<file path="config.mk">
export PLATFORM = ihp-sg13g2
export DESIGN_NAME = exponentiation_mod
export DESIGN_NICKNAME = d
export VERILOG_FILES = /design/src/rtl/exponentiation_mod.sv
export SDC_FILE = /design/constraint.sdc
export NUM_CORES = 2
export LEC_CHECK = 0
export ABC_AREA = 1
export BUFFER_PORTS_ARGS = -buffer_cell sg13g2_buf_4
export CORE_MARGIN = 24
export CORE_UTILIZATION = 40
export DETAILED_ROUTE_END_ITERATION = 6
export PLACE_DENSITY = 0.64
export SLEW_MARGIN = 20
export SYNTH_ARGS = -nofsm -noshare
export SYNTH_HDL_FRONTEND = slang
export SYNTH_SLANG_ARGS = --single-unit
</file>
<file path="constraint.sdc">
create_clock -name clk -period 5.8 [get_ports clk]
set_input_delay 0.58 -clock clk [delete_from_list [all_inputs] [get_ports clk]]
set_output_delay 0.58 -clock clk [all_outputs]
set_load 0.01 [all_outputs]
</file>
<file path="src/rtl/exponentiation_mod.sv">
// Modular exponentiation using the right-to-left binary method, with interleaved shift-add modular products.
// Optional MODEXP_EARLY_EXIT_EN stops once the remaining exponent is zero; without it, latency does not depend on the exponent value.
module exponentiation_mod #(
  parameter int WIDTH     = 64,
  parameter int EXP_WIDTH = 32
) (
  input  logic                 clk,
  input  logic                 rst,
  input  logic                 start,
  input  logic [WIDTH-1:0]     base,
  input  logic [EXP_WIDTH-1:0] exponent,
  input  logic [WIDTH-1:0]     modulus,
  output logic [WIDTH-1:0]     result,
  output logic                 done,
  output logic                 busy,
  output logic                 err
);

  typedef enum logic [1:0] {IDLE, CHECK, STEP, UPDATE} state_t;

  localparam int CW = (WIDTH > 1) ? $clog2(WIDTH) : 1;

  state_t               state_reg;
  logic [WIDTH-1:0]     base_reg;
  logic [EXP_WIDTH-1:0] exp_reg;
  logic [WIDTH-1:0]     mod_reg;
  logic [WIDTH-1:0]     acc_reg;
  logic [WIDTH-1:0]     sq_reg;
  logic [CW-1:0]        cnt_reg;
  logic [WIDTH-1:0]     prod_reg  [2];
  logic [WIDTH-1:0]     prod_next [2];
  logic [WIDTH-1:0]     addend    [2];
  logic [WIDTH:0]       mod_ext;
  logic                 mul_bit;
  logic                 last_iter;
  logic [EXP_WIDTH-1:0] exp_shifted;
  logic [WIDTH-1:0]     acc_new;

`ifndef MODEXP_EARLY_EXIT_EN
  localparam int IW = $clog2(EXP_WIDTH + 1);
  logic [IW-1:0] iter_reg;
`endif

  // Lane 0 forms acc*sq, lane 1 forms sq*sq; both share sq as the multiplier.
  assign addend[0] = acc_reg;
  assign addend[1] = sq_reg;
  assign mod_ext   = {1'b0, mod_reg};
  assign mul_bit   = sq_reg[cnt_reg];

  generate
    for (genvar gi = 0; gi < 2; gi++) begin : g_lane
      logic [WIDTH:0]   dbl;
      logic [WIDTH-1:0] dbl_red;
      logic [WIDTH:0]   sum;
      logic [WIDTH-1:0] sum_red;

      // Operands are below m, so one conditional subtract suffices and the
      // reduced value always fits back in WIDTH bits.
      assign dbl     = {prod_reg[gi], 1'b0};
      assign dbl_red = (dbl >= mod_ext) ? (dbl[WIDTH-1:0] - mod_reg) : dbl[WIDTH-1:0];
      assign sum     = {1'b0, dbl_red} + {1'b0, addend[gi]};
      assign sum_red = (sum >= mod_ext) ? (sum[WIDTH-1:0] - mod_reg) : sum[WIDTH-1:0];
      assign prod_next[gi] = mul_bit ? sum_red : dbl_red;
    end
  endgenerate

  assign exp_shifted = exp_reg >> 1;
  assign acc_new     = exp_reg[0] ? prod_reg[0] : acc_reg;

`ifdef MODEXP_EARLY_EXIT_EN
  assign last_iter = (exp_shifted == '0);
`else
  assign last_iter = (iter_reg == IW'(EXP_WIDTH - 1));
`endif

  always_ff @(posedge clk) begin
    if (rst) begin
      state_reg <= IDLE;
      base_reg  <= '0;
      exp_reg   <= '0;
      mod_reg   <= '0;
      acc_reg   <= '0;
      sq_reg    <= '0;
      cnt_reg   <= '0;
      for (int i = 0; i < 2; i++) prod_reg[i] <= '0;
`ifndef MODEXP_EARLY_EXIT_EN
      iter_reg  <= '0;
`endif
      result    <= '0;
      done      <= 1'b0;
      busy      <= 1'b0;
      err       <= 1'b0;
    end else begin
      done <= 1'b0;
      case (state_reg)
        IDLE: begin
          if (start) begin
            base_reg  <= base;
            exp_reg   <= exponent;
            mod_reg   <= modulus;
            err       <= 1'b0;
            busy      <= 1'b1;
            state_reg <= CHECK;
          end else begin
            busy <= 1'b0;
          end
        end

        CHECK: begin
          if ((mod_reg < WIDTH'(2)) || (base_reg >= mod_reg)) begin
            result    <= '0;
            err       <= 1'b1;
            done      <= 1'b1;
            state_reg <= IDLE;
          end
`ifdef MODEXP_EARLY_EXIT_EN
          else if (exp_reg == '0) begin
            result    <= WIDTH'(1);
            done      <= 1'b1;
            state_reg <= IDLE;
          end
`endif
          else begin
            acc_reg   <= WIDTH'(1);
            sq_reg    <= base_reg;
            cnt_reg   <= CW'(WIDTH - 1);
            for (int i = 0; i < 2; i++) prod_reg[i] <= '0;
`ifndef MODEXP_EARLY_EXIT_EN
            iter_reg  <= '0;
`endif
            state_reg <= STEP;
          end
        end

        STEP: begin
          for (int i = 0; i < 2; i++) prod_reg[i] <= prod_next[i];
          if (cnt_reg == '0) begin
            state_reg <= UPDATE;
          end else begin
            cnt_reg <= cnt_reg - 1'b1;
          end
        end

        UPDATE: begin
          sq_reg  <= prod_reg[1];
          acc_reg <= acc_new;
          exp_reg <= exp_shifted;
          cnt_reg <= CW'(WIDTH - 1);
          for (int i = 0; i < 2; i++) prod_reg[i] <= '0;
`ifndef MODEXP_EARLY_EXIT_EN
          iter_reg <= iter_reg + 1'b1;
`endif
          if (last_iter) begin
            result    <= acc_new;
            done      <= 1'b1;
            state_reg <= IDLE;
          end else begin
            state_reg <= STEP;
          end
        end

        default: state_reg <= IDLE;
      endcase
    end
  end

endmodule
</file>
# [Word-level counts from Yosys, hierarchy flattened]
# Memory sizes are Yosys's and may differ from the RTL's.
# Index checks and enable logic that the tools add are counted.
[totals] reg_bits=369 mem_bits_rw=128 in_bits=163 mem_count=1
[classes] n_addsub=8 n_lt_le_gt_ge=7 eq_ne=10 n_mux=53 bitwise_logic=6 n_reduce_logical=14
[memory_table] name="prod_reg" words=2 word_bits=64 rd=2 rd_ports_with_merged_regs=0 write_ports=2 line_no="30" source="logic [WIDTH-1:0] prod_reg [2];"
[ops] op="$mux W64" count=17
[ops] op="$pmux W64 S2" count=3
[ops] op="$ge A65 B64 Y1" count=4
[ops] op="$sub A64 B64 Y64" count=4
[ops] op="$add A64 B64 Y65" count=2
[ops] op="$ge A64 B64 Y1" count=1
[ops] op="$lt A64 B2 Y1 const B" count=1
[ops] op="$pmux W32 S2" count=1
[ops] op="$mux W32" count=1
[ops] op="$mux W1" count=18
[ops] op="$mux W6" count=3
[ops] op="$pmux W6 S3" count=1
[ops] op="$ne A2 B2 Y1 const B" count=6
[ops] op="$pmux W6 S2" count=1
[ops] op="$reduce_and A3 Y1" count=3
[ops] op="$mux W2" count=4
[ops] op="$pmux W2 S4" count=1
[ops] op="$reduce_and A2 Y1" count=4
[ops] op="$lt A6 B7 Y1 const B" count=1
[ops] op="$add A6 B1 Y6 const B" count=1
[ops] op="$bmux W1 S6" count=1
[ops] op="$eq A6 B5 Y1 const B" count=1
[ops] op="$logic_not A6 Y1" count=1
[ops] op="$or A1 B1 Y1" count=6
[ops] op="8 further kinds" count=12

# [Depth between registers and ports, before layout]
[logic_depth] word_depth=9 depth_mapped=103 mapped_depth_nobuf=100

# [Worst setup path before layout]
# OpenSTA, ideal clock, no wires.
[synth_timing] path_kind="reg-to-reg" from="register mod_reg[6]" to="memory prod_reg[1][6], in the netlist prod_reg[0][70]" setup_ns=0.116 arrival_time_ns=5.545 required_time_ns=5.684 slack_ns=0.139 stages_incl_launch_ff=96 n_path_buf=6 period_less_slack_ns=5.661 path_cell_list="dfrbpq_1 -> buf_16 -> inv_16 -> nand2_2 -> nor2b_2 -> nand2_2 -> nor2_2 -> nand2_2 -> nand2_1 -> nand2_2 -> nand2_2 -> nand2_2 -> nand2_2 -> nand2_2 -> nand2_2 -> nand2_2 -> nand2_2 -> nand2_2 -> [60 not listed] -> nor2_1 -> nand2_2 -> nand2_2 -> nand2_2 -> nand2_2 -> nand2_1 -> nand2_2 -> nand2_2 -> nand2_2 -> nand2_2 -> nand2_2 -> buf_8 -> buf_16 -> buf_8 -> a21oi_2 -> o21ai_1 -> nand2_2 -> nand2_2"
[synth_lines] item="start: declaration" line_no="26" source="logic [WIDTH-1:0] mod_reg;"
[synth_lines] item="start signal: assignment" line_no="100" source="mod_reg <= modulus;"
[synth_lines] item="end: declaration" line_no="30"

==> results.txt <==
----------------------------------------------------
[Pwr]
  Internal power ... 13.9 mW
  Part of the power in registers ... 23.0%
  Relative contribution of combinational cells to total power ... 62.7%
  Maximum VDD drop ... 14.9 mV
  P per Cell Area ... 188 nW/um2
  Relative contribution of the clock network to total power ... 14.2%
  Post-route total power ... 22.9 mW
  Switching power share of the total ... 39.2%
  Leakage ... 7360 nW
  Sw Pwr ... 9.00 mW

[Setup path]
  Cell family with the largest share of critical-path delay ... buffers and inverters
  Cell seen most often among critical-path stages ... buf_1
  Worst path required time ... 6.00 ns
  R2r worst-path depth ... 73
  Arrival @ worst endpoint ... 7.30 ns
  FF-to-FF End ... prod_reg[0][14]
  Crit Path Max Fanout ... 6
  Path type of the worst setup path ... reg2reg
  CP max stage cell ... or4_1
  Startpoint kind of the worst setup timing path ... register
  Type of element capturing the critical path ... register
  FF-to-FF setup slack ... -1.30 ns
  Sum of buffers and inverters on the critical path ... 45
  R2r startpoint ... prod_reg[0][15]
  Peak per-stage delay on the critical path ... 0.34 ns

[STA]
  Count of final hold-check violations ... 0
  Crit path time final ... 7.10 ns
  Max-slew violation count ... 0
  Final setup violation count ... 128
  Maximum clock skew at final layout ... 0.0137 ns
  Slew of the pin with the lowest slew margin ... 0.755 ns
  Portion of the clock cycle consumed by the worst path in the final layout ... 122%
  Max-fanout violation count ... 1
  Setup ws final ... -1.30 ns
  Normalized max-slew margin ... 69.9%
  Highest Clock Rate ... 141 MHz
  Setup repair after global routing missed its margin ... yes

[Clock tree]
  Root buf cell ... buf_16
  Clock tree from TritonCTS ... done
  Skew-Pair Late Insertion Delay ... 0.36 ns
  Clock buffer count from CTS ... 80
  Maximum clock insertion buffer count ... 3
  Sink count of the clock tree ... 497
  CTS H-Tree Depth ... 4
  Clock transition at the registers of the reported paths ... 0.03 ns

[Layout]
  Area grow syn2layout ... 32.1%
  Share of cells above drive strength 1 ... 17.3%
  FF+latch area ... 24400 um2
  Antenna cells ... 0
  Count of filler cells inserted in the layout ... 13700
  Area of the multi-input gates ... 53300 um2
  End-of-flow core utilization ... 53.4%
  Max reg flops ... 128
  Final Net Count ... 11400

[Run]
  Count of max-cap constraint violations ... 0

[Global route]
  Grt peak-use layer ... Metal2
  Global-route wire length before repair ... 407000 um
  Gr ovfl total ... 0
  Overall track demand over capacity in global routing ... 12.3%
  Pin count of the biggest net entering global routing ... 17
  Via count of the first global-routing pass ... 58200
  Metal4 track demand over resource in global routing ... 1.18%
  Metal2 demand-to-capacity share in global routing ... 28.9%
  Antenna violations before repair ... 2
  GR Util Metal3 ... 20.0%

[Floorplan]
  Total die area ... 280000 um2
  Number of rows in the core area ... 126
  Vertical extent of the die ... 529 um
  Number of well taps ... 0
  Core outline area ... 229000 um2
  Initial standard-cell utilization of the core ... 40.4%
  Number of top-level pins ... 230
  Chip Width ... 529 um

[Placement]
  Number of I/O port buffers ... 229
  Gp weighted congestion ... 0.529
  Detailed Place HPWL ... 219000 um
  Post-Place Setup Slack ... -1.46 ns

[Yosys]
  Flops & latches, synth ... 497
  Cell Area, Synth ... 92500 um2
  Number of distinct standard cells referenced by the synthesized netlist ... 44
  Share of the yosys chip area belonging to registers ... 26.3%
  Avg Inst Size Synth ... 12.1 um2
  Area share of the largest cell type after synthesis ... 26.3%
  Biggest area consumer among synthesized cells ... dfrbpq_1
  Instance count of the mapped netlist ... 7671
  Synthesis Warnings ... 1
  Predominant post-synthesis flop cell ... dfrbpq_1
  Leading post-synthesis cells by cell area ... dfrbpq_1 (26%), nand2_1 (9.2%), a21oi_1 (8.5%)

[Drt]
  Average routed wire per standard cell ... 24.3 um
  DRC Markers ... 0
  Via count normalized by instance count ... 5.45
  Detailed Route Iter0 Violations ... 3806
  1st-pass router iterations ... 5
  Antenna-violating nets left ... 0
  Routed vias ... 61300
  Final routed wirelength across all metal layers ... 273000 um

[Min path]
  Hold Crit Class ... reg2reg
  Endpoint of the worst hold path ... result[7]
  Cell count of the worst hold path ... 2
  Startpoint of the worst hold path ... result[7]

[Outcome]
  Run status ... finished with violations
  Failing checks ... max-fanout violations, negative setup slack

----------------------------------------------------
tightest hold or removal path, delay by kind of cell (launching register included):
family                 cells  cell delay, ns
DFF                        1            0.17
AOI/OAI and AO/OA          1            0.05
buffers and inverters      1            0.03
worst max-delay path by stage:
| stage | startpoint | endpoint | slack (ns) | cells past startpoint |
|---|---|---|---|---|
| floorplan | mod_reg[6] | prod_reg[0][70] | 0.14 | 95 |
| global placement | mod_reg[54] | prod_reg[0][8] | -1.25 | 81 |
| detailed placement | mod_reg[54] | prod_reg[0][8] | -1.46 | 81 |
| CTS | mod_reg[54] | prod_reg[0][31] | -0.91 | 83 |
| global route | mod_reg[7] | prod_reg[0][52] | -1.68 | 86 |
| finish | prod_reg[0][15] | prod_reg[0][14] | -1.30 | 73 |
per-stage QoR:
| stage | setup TNS (ns) | instances | hold slack (ns) | cell area (um2) |
|---|---|---|---|---|
| final | -137.96 | 11300 | 0.286 | 122000 |
| after global placement | -140.39 | 10600 | 0.277 | 111000 |
| after detailed placement | -162.44 | 10600 | 0.281 | 111000 |
| after floorplan | 0 | 8167 | 0.270 | 96100 |
| after CTS | -105.37 | 11200 | 0.289 | 120000 |
| after global routing | -199.02 | 11300 | 0.300 | 122000 |
final cells by class:
class / instances / share of cell area (%)
clock buffer: 82 / 3.04
clock inverter: 1 / 0.00446
inverter: 1039 / 5.51
multi-input combinational: 5673 / 43.6
sequential: 497 / 20.0
tie: 497 / 2.95
timing repair buffer: 3464 / 24.9
Yosys cell counts (34+ instances only):
master / number
nand2_2: 560
nor2_1: 938
nor2b_1: 102
nand2b_1: 106
inv_2: 112
nand2_1: 1172
nand2b_2: 43
buf_1: 215
inv_1: 856
a21oi_1: 869
a21o_1: 47
xnor2_1: 266
buf_8: 86
a221oi_1: 34
xor2_1: 70
nand3_1: 282
nor2_2: 149
o21ai_1: 731
a21oi_2: 73
a22oi_1: 74
dfrbpq_1: 497
inv_4: 40
buf_16: 111
layout by cell type, fill, tap and decap left out, types with 6 or more instances in the layout:
| master | synthesis | routed |
|---|---|---|
| buf_4 | 29 | 267 |
| a21oi_2 | 73 | 92 |
| a21o_1 | 47 | 47 |
| dfrbpq_1 | 497 | 469 |
| buf_2 | 13 | 117 |
| nor2b_2 | 17 | 31 |
| o21ai_1 | 731 | 731 |
| inv_1 | 856 | 849 |
| a221oi_1 | 34 | 34 |
| nand3b_1 | 8 | 8 |
| nand2_1 | 1172 | 981 |
| and3_1 | 6 | 6 |
| buf_1 | 215 | 2955 |
| inv_8 | 16 | 16 |
| nor4_1 | 26 | 22 |
| nor2_1 | 938 | 895 |
| nor2b_1 | 102 | 88 |
| nor3_1 | 27 | 20 |
| inv_4 | 40 | 41 |
| inv_2 | 112 | 119 |
| xnor2_1 | 266 | 266 |
| nand4_1 | 26 | 26 |
| nand2b_1 | 106 | 103 |
| xor2_1 | 70 | 70 |
| nand2_2 | 560 | 751 |
| tiehi | 1 | 497 |
| inv_16 | 15 | 15 |
| nand3_1 | 282 | 282 |
| buf_16 | 111 | 132 |
| nor3_2 | 4 | 11 |
| nor2_2 | 149 | 192 |
| a21oi_1 | 869 | 850 |
| dfrbpq_2 | 0 | 28 |
| nand2b_2 | 43 | 46 |
| and2_1 | 31 | 31 |
| buf_8 | 86 | 75 |
| a22oi_1 | 74 | 74 |
metal layers:
metal / vias to the layer above / routed length (um)
Metal1: 31400 / -
Metal2: 27200 / 131000
Metal3: 2723 / 121000
Metal4: 35 / 21700
Metal5: - / 325
power by group through the flow:
stage	clock network (mW)	registers [mW]	logic, mW
6_report	3.26	5.28	14.4
2_1_floorplan	0	5.24	7.99
4_1_cts	3.29	5.28	12.8
3_3_place_gp	0	5.30	10.8
3_5_place_dp	0	5.31	11.0
5_1_grt	3.43	5.31	15.5
cells by family (layout without fill, tap and decap cells):
| kind of cell | count (synthesis) | after routing | synth area share (%) |
|---|---|---|---|
| buffers and inverters | 1500 | 4586 | 17.3 |
| other | 1 | 497 | 0.00785 |
| and+or+nand+nor | 3506 | 3506 | 32.2 |
| xor gates and xnor gates | 336 | 336 | 5.27 |
| AOI/OAI and AO/OA | 1830 | 1830 | 18.9 |
| muxes | 1 | 1 | 0.0216 |
| DFF | 497 | 497 | 26.3 |
repair_timing:
action | in CTS | in global routing
hold endpoints to repair | 0 | 0
setup buffers | 489 | 153
hold buffers | 0 | 0
gates resized for setup | 311 | 286
setup endpoints to repair | 128 | 128
pin swaps | 129 | 168
Note: power is estimated with default switching activity, not from simulation.
